===== config.mk =====
export PLATFORM = asap7
export DESIGN_NAME = hwpe_stream_source_realign_ctrl
export DESIGN_NICKNAME = d
export VERILOG_FILES = /design/src/rtl/hwpe_stream_source_realign_ctrl.sv
export SDC_FILE = /design/constraint.sdc
export NUM_CORES = 1
export LEC_CHECK = 0
export BUFFER_PORTS_ARGS = -buffer_cell BUFx4_ASAP7_75t_R
export CORE_ASPECT_RATIO = 0.5
export CORE_MARGIN = 0.75
export CORE_UTILIZATION = 58
export CORNER = TC
export DETAILED_ROUTE_END_ITERATION = 10
export PLACE_DENSITY = 0.8
export SETUP_SLACK_MARGIN = 50.0
export SLEW_MARGIN = 30
export SYNTH_ARGS = -nofsm -noshare
export SYNTH_HDL_FRONTEND = slang
export SYNTH_SLANG_ARGS = --single-unit

===== constraint.sdc =====
# times in ps, capacitances in fF
create_clock -name clk_i -period 990 [get_ports clk_i]
set_input_delay 99 -clock clk_i [delete_from_list [all_inputs] [get_ports clk_i]]
set_output_delay 99 -clock clk_i [all_outputs]
set_load 0.5 [all_outputs]

===== src/rtl/hwpe_stream_source_realign_ctrl.sv =====
// Address/strobe sequencer for a 2D (lines x words) source transfer feeding a TCDM load port and realigner.
// Optional performance counters (stall/beat) are built when HWPE_REALIGN_CTRL_PERF_EN is defined.
module hwpe_stream_source_realign_ctrl #(
    parameter int unsigned DATA_WIDTH = 32,
    parameter int unsigned ADDR_WIDTH = 32,
    parameter int unsigned CNT_WIDTH  = 16
) (
    input  logic                    clk_i,
    input  logic                    rst_ni,
    input  logic                    clear_i,
    input  logic                    start_i,
    input  logic [ADDR_WIDTH-1:0]   base_addr_i,
    input  logic [CNT_WIDTH-1:0]    line_length_i,
    input  logic [CNT_WIDTH-1:0]    n_lines_i,
    input  logic [ADDR_WIDTH-1:0]   line_stride_i,
    output logic [ADDR_WIDTH-1:0]   addr_o,
    output logic                    addr_valid_o,
    input  logic                    addr_ready_i,
    output logic [DATA_WIDTH/8-1:0] strb_o,
    output logic                    strb_valid_o,
    output logic                    first_o,
    output logic                    last_o,
    output logic                    last_packet_o,
    output logic                    realign_o,
    output logic [CNT_WIDTH-1:0]    line_length_o,
    output logic                    enable_o,
    output logic                    busy_o,
    output logic                    done_o
`ifdef HWPE_REALIGN_CTRL_PERF_EN
    ,
    output logic [31:0]             stall_cnt_o,
    output logic [31:0]             beat_cnt_o
`endif
);

    localparam int unsigned BW    = DATA_WIDTH / 8;
    localparam int unsigned OFF_W = $clog2(BW);
    localparam logic [ADDR_WIDTH-1:0] BW_INC     = ADDR_WIDTH'(BW);
    localparam logic [ADDR_WIDTH-1:0] ALIGN_MASK = ~ADDR_WIDTH'(BW - 1);

    typedef enum logic [1:0] {IDLE, RUN, DRAIN} state_e;

    state_e                state_q, state_d;
    logic [OFF_W-1:0]      off_q;
    logic                  realign_q;
    logic [CNT_WIDTH:0]    wpl_q;
    logic [CNT_WIDTH:0]    word_cnt_q;
    logic [CNT_WIDTH-1:0]  n_lines_q;
    logic [CNT_WIDTH-1:0]  line_cnt_q;
    logic [CNT_WIDTH-1:0]  line_length_q;
    logic [ADDR_WIDTH-1:0] line_ptr_q;
    logic [ADDR_WIDTH-1:0] cur_ptr_q;
    logic [ADDR_WIDTH-1:0] stride_q;

    logic                  run;
    logic                  accept;
    logic                  start_ok;
    logic                  degenerate;
    logic                  last_word;
    logic                  last_line;
    logic [OFF_W-1:0]      off_in;
    logic [ADDR_WIDTH-1:0] next_line_ptr;

    // Partial strobes only appear on the edge words of a misaligned line.
    function automatic logic [BW-1:0] word_strb(input logic realign, input logic first,
                                                input logic last, input logic [OFF_W-1:0] off);
        logic [BW-1:0] ones;
        ones = '1;
        if (!realign) return ones;
        if (first)    return ones << off;
        if (last)     return ~(ones << off);
        return ones;
    endfunction

    assign off_in        = base_addr_i[OFF_W-1:0];
    assign run           = (state_q == RUN);
    assign accept        = run & addr_ready_i;
    assign start_ok      = (state_q == IDLE) & start_i;
    assign degenerate    = (line_length_i == '0) || (n_lines_i == '0);
    assign last_word     = (word_cnt_q == (wpl_q - (CNT_WIDTH+1)'(1)));
    assign last_line     = (line_cnt_q == (n_lines_q - CNT_WIDTH'(1)));
    assign next_line_ptr = line_ptr_q + stride_q;

    always_comb begin
        state_d = state_q;
        case (state_q)
            IDLE:    if (start_i) state_d = degenerate ? DRAIN : RUN;
            RUN:     if (accept && last_word && last_line) state_d = DRAIN;
            DRAIN:   state_d = IDLE;
            default: state_d = IDLE;
        endcase
    end

    always_ff @(posedge clk_i or negedge rst_ni) begin
        if (!rst_ni)      state_q <= IDLE;
        else if (clear_i) state_q <= IDLE;
        else              state_q <= state_d;
    end

    // Configuration latch and address/counter walk; clear drops the whole context.
    always_ff @(posedge clk_i or negedge rst_ni) begin
        if (!rst_ni) begin
            off_q         <= '0;
            realign_q     <= 1'b0;
            wpl_q         <= '0;
            word_cnt_q    <= '0;
            n_lines_q     <= '0;
            line_cnt_q    <= '0;
            line_length_q <= '0;
            line_ptr_q    <= '0;
            cur_ptr_q     <= '0;
            stride_q      <= '0;
        end else if (clear_i) begin
            off_q         <= '0;
            realign_q     <= 1'b0;
            wpl_q         <= '0;
            word_cnt_q    <= '0;
            n_lines_q     <= '0;
            line_cnt_q    <= '0;
            line_length_q <= '0;
            line_ptr_q    <= '0;
            cur_ptr_q     <= '0;
            stride_q      <= '0;
        end else if (start_ok) begin
            off_q         <= off_in;
            realign_q     <= (off_in != '0);
            wpl_q         <= {1'b0, line_length_i} + (CNT_WIDTH+1)'(off_in != '0);
            word_cnt_q    <= '0;
            n_lines_q     <= n_lines_i;
            line_cnt_q    <= '0;
            line_length_q <= line_length_i;
            line_ptr_q    <= base_addr_i & ALIGN_MASK;
            cur_ptr_q     <= base_addr_i & ALIGN_MASK;
            stride_q      <= line_stride_i & ALIGN_MASK;
        end else if (accept) begin
            if (last_word) begin
                word_cnt_q <= '0;
                if (!last_line) begin
                    line_cnt_q <= line_cnt_q + CNT_WIDTH'(1);
                    line_ptr_q <= next_line_ptr;
                    cur_ptr_q  <= next_line_ptr;
                end
            end else begin
                word_cnt_q <= word_cnt_q + (CNT_WIDTH+1)'(1);
                cur_ptr_q  <= cur_ptr_q + BW_INC;
            end
        end
    end

    assign addr_valid_o  = run;
    assign addr_o        = run ? cur_ptr_q : '0;
    assign first_o       = run & (word_cnt_q == '0);
    assign last_o        = run & last_word;
    assign last_packet_o = run & last_word & last_line;
    assign strb_o        = run ? word_strb(realign_q, word_cnt_q == '0, last_word, off_q) : '1;
    assign strb_valid_o  = accept;
    assign realign_o     = realign_q;
    assign line_length_o = line_length_q;
    assign enable_o      = (state_q == RUN) | (state_q == DRAIN);
    assign busy_o        = (state_q != IDLE);
    assign done_o        = (state_q == DRAIN);

`ifdef HWPE_REALIGN_CTRL_PERF_EN
    logic [31:0] stall_cnt_q;
    logic [31:0] beat_cnt_q;

    function automatic logic [31:0] sat_inc(input logic [31:0] v);
        return (&v) ? v : v + 32'd1;
    endfunction

    always_ff @(posedge clk_i or negedge rst_ni) begin
        if (!rst_ni) begin
            stall_cnt_q <= '0;
            beat_cnt_q  <= '0;
        end else if (clear_i || start_ok) begin
            stall_cnt_q <= '0;
            beat_cnt_q  <= '0;
        end else begin
            if (run && !addr_ready_i) stall_cnt_q <= sat_inc(stall_cnt_q);
            if (accept)               beat_cnt_q  <= sat_inc(beat_cnt_q);
        end
    end

    assign stall_cnt_o = stall_cnt_q;
    assign beat_cnt_o  = beat_cnt_q;
`endif

endmodule


* After elaboration in Yosys (flattened, before gate mapping) *
Cells that the tools add are included.

word-level totals
  flip-flop bits (word level) = 183
  output and inout bits = 61

operators by class
  reduce and logical (&&, ||, !) cells = 15
  shift operators = 1
  equal/unequal tests = 8
  bitwise operators = 7
  multiplexer cells = 48
  $add $sub $neg = 7

operators by type and width
  kind                                                                  number
  32-bit two-way mux                                                    12
  16-bit two-way mux                                                    9
  17-bit two-way mux                                                    6
  32-bit by 3-bit adder with 32-bit output, second input constant       1
  32-bit adder                                                          1
  16-bit logical NOT                                                    2
  4-bit two-way mux                                                     7
  16-bit by 1-bit adder with 17-bit output                              1
  17-bit by 1-bit adder with 17-bit output, second input constant       1
  17-bit equality test                                                  1
  17-bit logical NOT                                                    1
  17-bit by 1-bit subtractor with 17-bit output, second input constant  1
  16-bit by 1-bit adder with 16-bit output, second input constant       1
  16-bit equality test                                                  1
  16-bit by 1-bit subtractor with 16-bit output, second input constant  1
  2-bit two-way mux                                                     6
  1-bit two-way mux                                                     7
  3-bit inequality test, second input constant                          2
  2-bit nonzero test                                                    3
  3-bit nonzero test                                                    2
  1-bit AND                                                             5
  4-bit inequality test, second input constant                          1
  4-bit NOT                                                             1
  2-bit one-hot mux with 2 select lines                                 1
  10 further kinds                                                      12

* Depth between registers and ports, before layout *
Gate-level depths: netlist of run 1.

  word-level depth = 9
  depth in mapped cells = 13
  gate-level depth less buffers = 11

* Worst setup path after synthesis of run 1 *
No wires, ideal clock.

  kind = register -> output
  start point = reg wpl_q[2]
  end point = out strb_o[0]
  cell stages (with the launch flop) = 10
  path buffers = 2
  slack = 496.4 ps
  arrival = 394.6 ps
  cell sequence = DFFASRHQNx1 AND4x1 BUFx3 AND3x1 XNOR2x2 OR4x1 OR5x1 BUFx2 OR4x1 AO21x1

between the ends
  cells in the longest elaborated chain, start to end = 9
  elaborated cells between the ends (all ways) = 10
  classes of those cells = add/sub (1); eq/ne (1); mux (8)

RTL lines
  item                                             RTL line  source
  start: declaration                               46        logic [CNT_WIDTH:0] wpl_q;
  start signal: assignment                         127       wpl_q <= {1'b0, line_length_i} + (CNT_WIDTH+1)'(off_in != '0);
  17-bit by 1-bit subtractor with 17-bit output *  80        assign last_word = (word_cnt_q == (wpl_q - (CNT_WIDTH+1)'(1)));
  17-bit equality test *                           80
  1-bit two-way mux (2 in a row)                   71        if (last) return ~(ones << off);
  1-bit two-way mux                                70        if (first) return ones << off;
  4-bit two-way mux *                              72        return ones;
  4-bit two-way mux *                              71
  4-bit two-way mux *                              70
  4-bit two-way mux *                              155       assign strb_o = run ? word_strb(realign_q, word_cnt_q == '0, last_word, off_q) : '1;
  end: declaration                                 19        output logic [DATA_WIDTH/8-1:0] strb_o,

Mark *: on every way between the ends. The rest lies on a longest branch, timed or not. The select of a mux whose other input is x is not followed.

* Final worst setup path of run 1 *
  start point = reg state_q[0]
  end point = reg cur_ptr_q[26]

between the ends
  cells in the longest elaborated chain, start to end = 4
  elaborated cells between the ends (all ways) = 9
  classes of those cells = eq/ne (2); mux (2); bitwise (2); reduce/logical (3)

RTL lines
  item                                                                                 RTL line  source
  start: declaration                                                                   43        state_e state_q, state_d;
  start signal: assignment                                                             97        else state_q <= state_d;
  2-bit logical NOT or 2-bit by 1-bit equality test with 1-bit output (tied branches)  78, 76
  1-bit AND (on tied branches)                                                         78, 77
  4-bit inequality test (no source line), or another cell as far along                 -
  2-bit AND reduction (no source line) or 32-bit two-way mux (tied branches)           -
  end signal: assignment                                                               133       cur_ptr_q <= base_addr_i & ALIGN_MASK;
  end signal: assignment                                                               141       cur_ptr_q <= next_line_ptr;
  end signal: assignment                                                               145       cur_ptr_q <= cur_ptr_q + BW_INC;
  end: declaration                                                                     52        logic [ADDR_WIDTH-1:0] cur_ptr_q;

Several ways; a longest one is shown, not always the timed one.
A chain may end at the register's enable or synchronous reset.

==> flow_summary.toml, run 1 <==
[place]
port_buffers = 157
dp.cells = 1870
pre_cts_ws_ps = 312
hpwlAfterDp_um = 3560
gp_congestion = 0.613

[yosys]
syn-instance-count = 1506
postSynth.asyncResetShare_pct = 100
synth_top_area_cell = "DFFASRHQNx1"
synth_ff_type = "DFFASRHQNx1"
syn_area_per_cell_sq_um = 0.135
yosysUniqueCellTypes = 47
ys_ff_latch = 177
yosys-top-cells-area = "DFFASRHQNx1, XNOR2x2, AO22x1"
netlist.area_leader.share_pct = 32.9
yosysWarnings = 1
syn-cell-area_sq_um = 204
synth_seq_area_share_pct = 32.9

[clock_tree]
cts_setup_buffers = 0
cts_resized = 0
cts_tree = "built"
cts_buffer_depth = 2
cts-buffers-inserted = 17
htree_levels = 4
clkLatencyLatePin_ps = 84
path_clk_slew_ps = 15
hold_buffers = 0
numClockSinks = 177
cts_root_buf = "BUFx8"

[status]
status = "finished, final reports clean"

[layout]
drive_above_1_share_pct = 33.7
final_cell_count_no_fill = 1903
syn_to_final_growth_pct = 14.2
fill_cells = 1729
nNetsFinal = 1873
antennaDiodeCount = 0
multi_input_area_sq_um = 122
final_util_pct = 67.9
seqCellArea_sq_um = 67.1

[critical_path]
critPathCaptureType = "register"
crit_fanout = 30
cp.required_ps = 1048
worstPathArrival_ps = 758
crit_type = "register to register"
cp-start-kind = "register"

[die]
die_h_um = 14.8
core_area_sq_um = 343
boundaryPins = 162
die-area_sq_um = 414
num_rows = 48
die_w_um = 28.0
start_util_pct = 59.5

[timing]
slew_viol_final = 0
setup_ws_ps = 290
period_share_pct = 70.7
fin_skew_ps = 10.7
rsz0062_at_grt = "false"
finalHoldViolations = 0
setup_tns_ps = 0
maxSlewHeadroom_pct = 31.1
setup_viol = 0
fmax_mhz = 1430
min_period_ps = 700
worst_pin_slew_ps = 220

[grt]
grt_pass1_vias = 14569
grt_max_degree = 91
grt_use_total_pct = 14.2
grt_overflow = 0
grt_first_pass_wirelength_um = 7510

[power_and_ir_drop]
p_leak_nw = 176
totalPowerFinal_uw = 1000
ir_worst_vdd_mv = 2.31
power_density_mw_per_mm2 = 4290

[route]
drt-vias-per-instance = 8.59
drtAntennaViolNets = 0
vias = 16349
drt_pass1_iterations = 5
routed_wl_um = 4900
avgRoutedWirePerCell_um = 2.57
drc = 0
drt_iter0_drc = 518

[hold_path]
hold_class = "input pin to asynchronous set/reset pin"

[job]
cap_violations = 0
==> cells by family after synthesis <==
| group | count (synthesis) | synth area share (%) |
|---|---|---|
| compound gates | 414 | 24.9 |
| simple gates | 491 | 22.7 |
| fa+ha+maj | 22 | 1.45 |
| xor+xnor | 137 | 10.8 |
| flops | 177 | 32.9 |
| buf+inv | 263 | 7.26 |
| other cells | 2 | 0.0429 |
==> worst max-delay path: stages (launching register included) <==
cell and delay (ps):
DFFASRHQNx1 90, INVx1 101, NAND2x1 114, INVx1 41, NAND2x1 41, INVx1 35
OR3x1 59, NAND2x1 112, OR5x1 49, OA211x2 27
==> cells in the mapped netlist (all sizes together), types with 45 or more instances <==
| library cell | instances |
|---|---|
| AND2 | 62 |
| AND3 | 81 |
| AO21 | 59 |
| AO22 | 82 |
| BUF | 98 |
| DFFASRHQN | 177 |
| INV | 165 |
| NAND2 | 81 |
| OA21 | 86 |
| OAI21 | 45 |
| OR2 | 46 |
| OR3 | 76 |
| XNOR2 | 95 |
==> flip-flops by register name (all words and copies together) (netlist names) <==
register / count
line_length_o: 16
realign_o: 1
off_q: 2
cur_ptr_q: 30
word_cnt_q: 17
line_cnt_q: 16
wpl_q: 17
n_lines_q: 16
stride_q: 30
line_ptr_q: 30
state_q: 2
==> layout by cell type (no fill, tap or decap), types with 4 or more instances in the layout <==
master | netlist | final
AND2x2 | 61 | 61
AND3x1 | 81 | 81
AND4x1 | 27 | 27
AND5x1 | 12 | 12
AO211x2 | 7 | 7
AO21x1 | 59 | 59
AO221x1 | 34 | 34
AO22x1 | 82 | 82
AO31x2 | 6 | 6
AO32x1 | 20 | 20
AOI211x1 | 9 | 9
AOI21x1 | 9 | 9
BUFx16f | 0 | 16
BUFx3 | 10 | 4
BUFx4 | 0 | 156
DFFASRHQNx1 | 177 | 177
INVx1 | 165 | 165
INVx6 | 0 | 4
MAJx2 | 21 | 21
NAND2x1 | 80 | 80
NAND3x1 | 6 | 6
NOR2x1 | 37 | 37
NOR3x1 | 10 | 10
OA211x2 | 27 | 27
OA21x2 | 86 | 86
OAI21x1 | 45 | 45
OAI22x1 | 20 | 20
OR2x2 | 46 | 46
OR3x1 | 76 | 76
OR4x1 | 29 | 29
OR5x1 | 22 | 22
TIEHIx1 | 1 | 177
XNOR2x2 | 95 | 95
XOR2x2 | 42 | 42
==> power by group <==
group          switching (mW)  total (mW)  internal (mW)
registers              0.0630       0.271          0.208
logic                   0.239       0.497          0.258
clock network          0.0954       0.232          0.136
==> path summary, 6_finish.rpt <==
| kind | endpoint | slack, ps | cells after the start | from |
|---|---|---|---|---|
| min in group clk_i | stride_q[13] | 45 | 2 | line_stride_i[13] |
| setup / recovery | cur_ptr_q[26] | 290 | 9 | state_q[0] |
| setup reg to reg | cur_ptr_q[26] | 290 | 9 | state_q[0] |
| hold / removal | word_cnt_q[3] | 35 | 2 | rst_ni |
| max in group asynchronous | stride_q[17] | 839 | 3 | rst_ni |
| hold reg to reg | line_ptr_q[31] | 62 | 1 | line_ptr_q[31] |
==> metal layers <==
metal / global-route usage [%] / routed length (um) / vias to the layer above
M7: 0 / 0 / -
M3: 29.0 / 2410 / 1469
M5: 3.47 / 168 / 4
M6: 0 / 4 / 0
M4: 3.34 / 680 / 194
M1: - / - / 5714
M2: 33.1 / 1640 / 8968
==> metrics by stage <==
step | area [sq um] | hold WS (ps)
global route | 233 | 31.9
detailed placement | 224 | 62.1
floorplan | 212 | 58.4
CTS | 232 | 39.0
finish | 233 | 34.5
global placement | 224 | 59.8
==> area by class of cell <==
class	instances	share of cell area, %
clock buffer	22	2.65
clock inverter	8	0.451
inverter	165	3.10
multi-input combinational	1064	52.3
sequential	177	28.8
tap	121	1.51
tie	179	3.36
timing repair buffer	167	7.79
No activity file was read; power rests on OpenSTA's default activity.
==> inputs of run 2 (changes only) <==
--- a/config.mk
+++ b/config.mk
@@ -5,6 +5,7 @@
 export SDC_FILE = /design/constraint.sdc
 export NUM_CORES = 1
 export LEC_CHECK = 0
+export ABC_AREA = 1
 export BUFFER_PORTS_ARGS = -buffer_cell BUFx4_ASAP7_75t_R
 export CORE_ASPECT_RATIO = 0.5
 export CORE_MARGIN = 0.75
==> constraint.sdc (replaced) <==
# times in ps, capacitances in fF
create_clock -name clk_i -period 660 [get_ports clk_i]
set_input_delay 66 -clock clk_i [delete_from_list [all_inputs] [get_ports clk_i]]
set_output_delay 66 -clock clk_i [all_outputs]
set_load 0.5 [all_outputs]
==> run 2 against run 1 <==
Global-route usage decreased by 1.2 points; via count rose by 2.9%; largest cell class unchanged; sequential share of layout area decreased by 3.4 points; critical endpoint is now strb_o[3]; largest power group unchanged; cell count grew 21%.
==> flow_summary.toml, run 2 <==
[yosys]
synth_seq_area_share_pct = 28.9
syn-instance-count = 1860
ys_ff_latch = 177
yosysUniqueCellTypes = 41
syn_area_per_cell_sq_um = 0.125
yosysWarnings = 1
ys_top_cells_by_count = "INVx1, NAND2x1, DFFASRHQNx1"
synth_ff_type = "DFFASRHQNx1"
postSynth.asyncResetShare_pct = 100
yosys-top-cells-area = "DFFASRHQNx1, NAND2x1, OAI21x1"
yosysMostFrequentCell = "INVx1"
synth_top_area_cell = "DFFASRHQNx1"
syn-cell-area_sq_um = 232
netlist.area_leader.share_pct = 28.9

[clock_tree]
htree_levels = 4
cts-buffers-inserted = 17
path_clk_slew_ps = 14
cts_resized = 0
cts_buffer_depth = 2
clkLatencyLatePin_ps = 84
numClockSinks = 177
cts_tree = "built"
cts_root_buf = "BUFx8"

[layout]
drive_above_1_share_pct = 21.6
nNetsFinal = 2257
syn_to_final_growth_pct = 13.6
final_common_cell = "INVx1"
layout_common_cells = "INVx1, NAND2x1, DFFASRHQNx1, TIEHIx1, NOR2x1"
largestRegisters = "cur_ptr_q: 30 flops, line_ptr_q: 30 flops, stride_q: 30 flops"
final_util_pct = 66.5
antennaDiodeCount = 0

[place]
port_buffers = 157
gp_congestion = 0.579
hpwlAfterDp_um = 3700
pre_cts_ws_ps = 98.6

[critical_path]
crit_fanout = 10
r2r_setup_slack_ps = 91
worstPathArrival_ps = 523
critPathCaptureType = "output port"
crit_type = "register to output port"
cp-start-kind = "register"
rr_worst_depth = 14
cp.required_ps = 594

[die]
boundaryPins = 162
start_util_pct = 58.5
num_rows = 52
die_w_um = 29.8
die_h_um = 15.6
die-area_sq_um = 466
core_area_sq_um = 397

[route]
drt_iter0_drc = 322
dr_wl_m3_um = 2460
drt_pass1_iterations = 4
drtAntennaViolNets = 0
wl_m2_um = 1840
routed_wl_um = 4930
route.m4.wl_um = 503
avgRoutedWirePerCell_um = 2.14
drc = 0
vias = 16828
drt-vias-per-instance = 7.32

[grt]
grt_first_pass_wirelength_um = 7780
grt_overflow = 0
grt_use_total_pct = 12.9
grt_pass1_vias = 15397
grt_max_degree = 137

[timing]
fin_skew_ps = 10.3
maxSlewHeadroom_pct = 32.5
setup_tns_ps = 0
setup_viol = 0
finalHoldViolations = 0
rsz0062_at_grt = "false"
worst_pin_slew_ps = 216
setup_ws_ps = 71.1
slew_viol_final = 0
min_period_ps = 589
fmax_mhz = 1700
period_share_pct = 89.2

[power_and_ir_drop]
ir_worst_vdd_mv = 3.17
power_density_mw_per_mm2 = 6570
p_leak_nw = 199

[hold_path]
hold_class = "input pin to asynchronous set/reset pin"

[job]
cap_violations = 0

[status]
status = "finished, final reports clean"
run 2: report_power, final:
group / switching [mW] / internal (mW)
Clock: 0.150 / 0.190
Combinational: 0.605 / 0.407
Sequential: 0.0680 / 0.312
Total: 0.823 / 0.909
run 2: layout make-up:
cell class                 count  area, sq um
clock inverter                13         1.88
tap                          131         3.82
multi-input combinational   1289          144
fill                        2207          133
sequential                   177         67.1
clock buffer                  19         5.58
inverter                     307         13.5
tie                          179         7.83
timing repair buffer         184         19.6
run 2: worst max-delay path, stage by stage, from the launching register on:
cell and delay [ps]:
DFFASRHQNx1 87, NAND2x2 35, NOR2x2 40, AND2x2 39, NAND2x1 13, XOR2x2 27
NAND2x1 14, NOR2x1 13, AND4x1 39, NAND2x1 25, NOR2x1 27, INVx1 16
OR3x1 31, BUFx4 27
run 2: worst paths after layout:
path | from | to
max | wpl_q[0] | strb_o[3]
min | rst_ni | stride_q[13]
max reg2reg | wpl_q[0] | cur_ptr_q[24]
min reg2reg | realign_o | realign_o
max in group asynchronous | rst_ni | wpl_q[0]
min in group clk_i | line_stride_i[6] | stride_q[6]
run 2: logic make-up (layout without fill, tap and decap cells):
kind of cell    count (synthesis)  after routing  synth area share (%)
simple gates                  699            699                  29.9
compound gates                451            451                  22.7
buf+inv                       392            523                  8.86
flops                         177            177                  28.9
xor+xnor                      131            131                  9.06
fa+ha+maj                       8              8                 0.484
other cells                     2            179                0.0377
run 2: metrics by stage:
stage / power (mW) / hold WS [ps] / area (sq um) / cells
after detailed placement: 1.38 / 65.7 / 254 / 2258
final: 1.73 / 6.71 / 264 / 2299
after CTS: 1.72 / 4.11 / 262 / 2291
after global placement: 1.37 / 66.0 / 254 / 2258
after floorplan: 1.26 / 44.8 / 240 / 2037
after global routing: 1.80 / 3.81 / 264 / 2299
run 2: routing by layer:
metal / vias to the layer above / share of wire [%] / track usage, %
M6: 0 / 0 / 0
M5: 0 / 2.5 / 2.63
M1: 6417 / - / -
M7: - / 0 / 0
M2: 9265 / 37 / 30.8
M3: 1000 / 50 / 26.7
M4: 146 / 10 / 2.84
run 2: repair_timing:
item,CTS,global route
hold endpoints to repair,34,0
setup buffers,0,3
hold buffers,1,0
endpoints found under the setup margin,0,1
==> inputs of run 3 (changes only) <==
--- a/config.mk
+++ b/config.mk
@@ -5,8 +5,8 @@
 export SDC_FILE = /design/constraint.sdc
 export NUM_CORES = 1
 export LEC_CHECK = 0
-export ABC_AREA = 1
 export BUFFER_PORTS_ARGS = -buffer_cell BUFx4_ASAP7_75t_R
+export CAP_MARGIN = 5
 export CORE_ASPECT_RATIO = 0.5
 export CORE_MARGIN = 0.75
 export CORE_UTILIZATION = 58
==> run 3 against run 2 <==
Worst hold slack better by 4.5 ps; non-clock buffer count up 11; die area down 11%; setup slack worse by 14 ps; total power down 13%; cell area down 11%; cell count down 16%; sequential power up 6.3%; first-iteration DRC count up 61%.
==> flow_summary.toml, run 3 (synthesis results as in run 1) <==
[clock_tree]
cts-buffers-inserted = 17
clkLatencyLatePin_ps = 84
path_clk_slew_ps = 17
cts_tree = "built"
cts_root_buf = "BUFx8"
htree_levels = 4
numClockSinks = 177
cts_buffer_depth = 2

[critical_path]
crit_fanout = 10
cp_slowest_cell = "DFFASRHQNx1"
cp.required_ps = 594
r2r_setup_slack_ps = 77
critPathCaptureType = "output port"
worstPathArrival_ps = 537
path_cells = "AND4x2 > AND5x2 > NOR3x1 > OR5x1 > OR5x2 > OR4x1 > AO21x1 > BUFx4"
cp-start-kind = "register"
slowest_delay_ps = 79
crit_type = "register to output port"

[power_and_ir_drop]
power_density_mw_per_mm2 = 6420
p_leak_nw = 179
totalPowerFinal_mw = 1.51
ir_worst_vdd_mv = 3.16

[grt]
grt_max_degree = 73
grt_use_total_pct = 14.5
grt_overflow = 0
grt_first_pass_wirelength_um = 7650
grt_pass1_vias = 14814

[timing]
min_period_ps = 603
setup_tns_ps = 0
setup_viol = 0
period_share_pct = 91.4
fmax_mhz = 1660
finalHoldViolations = 0
maxSlewHeadroom_pct = 35.3
slew_viol_final = 0
rsz0062_at_grt = "false"
fin_skew_ps = 11.1
worst_pin_slew_ps = 207

[die]
start_util_pct = 59.5
num_rows = 48
boundaryPins = 162
die_h_um = 14.8
die-area_sq_um = 414
core_area_sq_um = 343
die_w_um = 28.0

[layout]
antennaDiodeCount = 0
largestRegisters = "cur_ptr_q: 30 flops, line_ptr_q: 30 flops, stride_q: 30 flops"
syn_to_final_growth_pct = 15.2
nNetsFinal = 1901
fill_cells = 1726
drive_above_1_share_pct = 34.8
layout_common_cells = "DFFASRHQNx1, TIEHIx1, INVx1, BUFx4, XNOR2x2"

[job]
cap_violations = 0

[route]
drc = 0
drt-vias-per-instance = 8.51
avgRoutedWirePerCell_um = 2.57
drtAntennaViolNets = 0
vias = 16433
routed_wl_um = 4970
drt_pass1_iterations = 4
drt_iter0_drc = 518

[status]
status = "finished, final reports clean"

[place]
port_buffers = 157
gp_congestion = 0.615
hpwlAfterDp_um = 3640

[hold_path]
hold_class = "input pin to register"
==> run 3: path summary, 6_finish.rpt <==
path	startpoint	to	cells past startpoint
min in group asynchronous	rst_ni	word_cnt_q[5]	3
max in group asynchronous	rst_ni	line_ptr_q[27]	5
min	line_stride_i[9]	stride_q[9]	2
max	wpl_q[0]	strb_o[0]	8
max reg2reg	n_lines_q[2]	cur_ptr_q[11]	9
min reg2reg	line_ptr_q[31]	line_ptr_q[31]	1
==> run 3: timing repair <==
action,CTS,global route
hold buffers,3,0
setup endpoints to repair,3,3
resized for setup,2,0
pin swaps,1,1
endpoints found under the hold margin,20,0
setup buffers,3,14
==> run 3: final cells by class <==
cell class	instances	area, sq um	area share, %
multi-input combinational	1064	122	51.9
sequential	177	67.1	28.6
timing repair buffer	195	20.3	8.62
tie	179	7.83	3.33
inverter	165	7.22	3.07
clock buffer	19	5.58	2.38
tap	121	3.53	1.50
clock inverter	12	1.44	0.614
==> run 3: where the power goes <==
part | internal (mW) | total, mW | switching (mW)
Combinational | 0.398 | 0.765 | 0.367
Sequential | 0.311 | 0.404 | 0.0924
Clock | 0.190 | 0.339 | 0.149
==> run 3: stage by stage <==
| stage | instance area, sq um | cells | hold WS [ps] | util [%] | setup WS [ps] |
|---|---|---|---|---|---|
| final | 235 | 1932 | 11.2 | 68.5 | 56.9 |
| after global routing | 235 | 1932 | 8.72 | 68.5 | 47.4 |
| after CTS | 234 | 1918 | 9.82 | 68.1 | 50.1 |
| after detailed placement | 226 | 1881 | 60.8 | 65.9 | 79.7 |
| after global placement | 225 | 1879 | 59.9 | 65.7 | 87.2 |
| after floorplan | 212 | 1683 | 44.8 | - | 181 |
==> run 3: layer usage <==
| metal | track usage (%) | up-vias | wire [um] |
|---|---|---|---|
| M1 | - | 5771 | - |
| M2 | 34.2 | 9020 | 1680 |
| M3 | 29.5 | 1431 | 2420 |
| M4 | 3.06 | 203 | 683 |
| M5 | 3.75 | 6 | 179 |
| M6 | 0 | 2 | 12 |
| M7 | 0 | - | 1 |
==> run 3: critical path, delay by kind of cell (launching register included) <==
family | cells | cell delay [ps]
flops | 1 | 79
buf+inv | 1 | 25
simple gates | 6 | 320
compound gates | 1 | 22
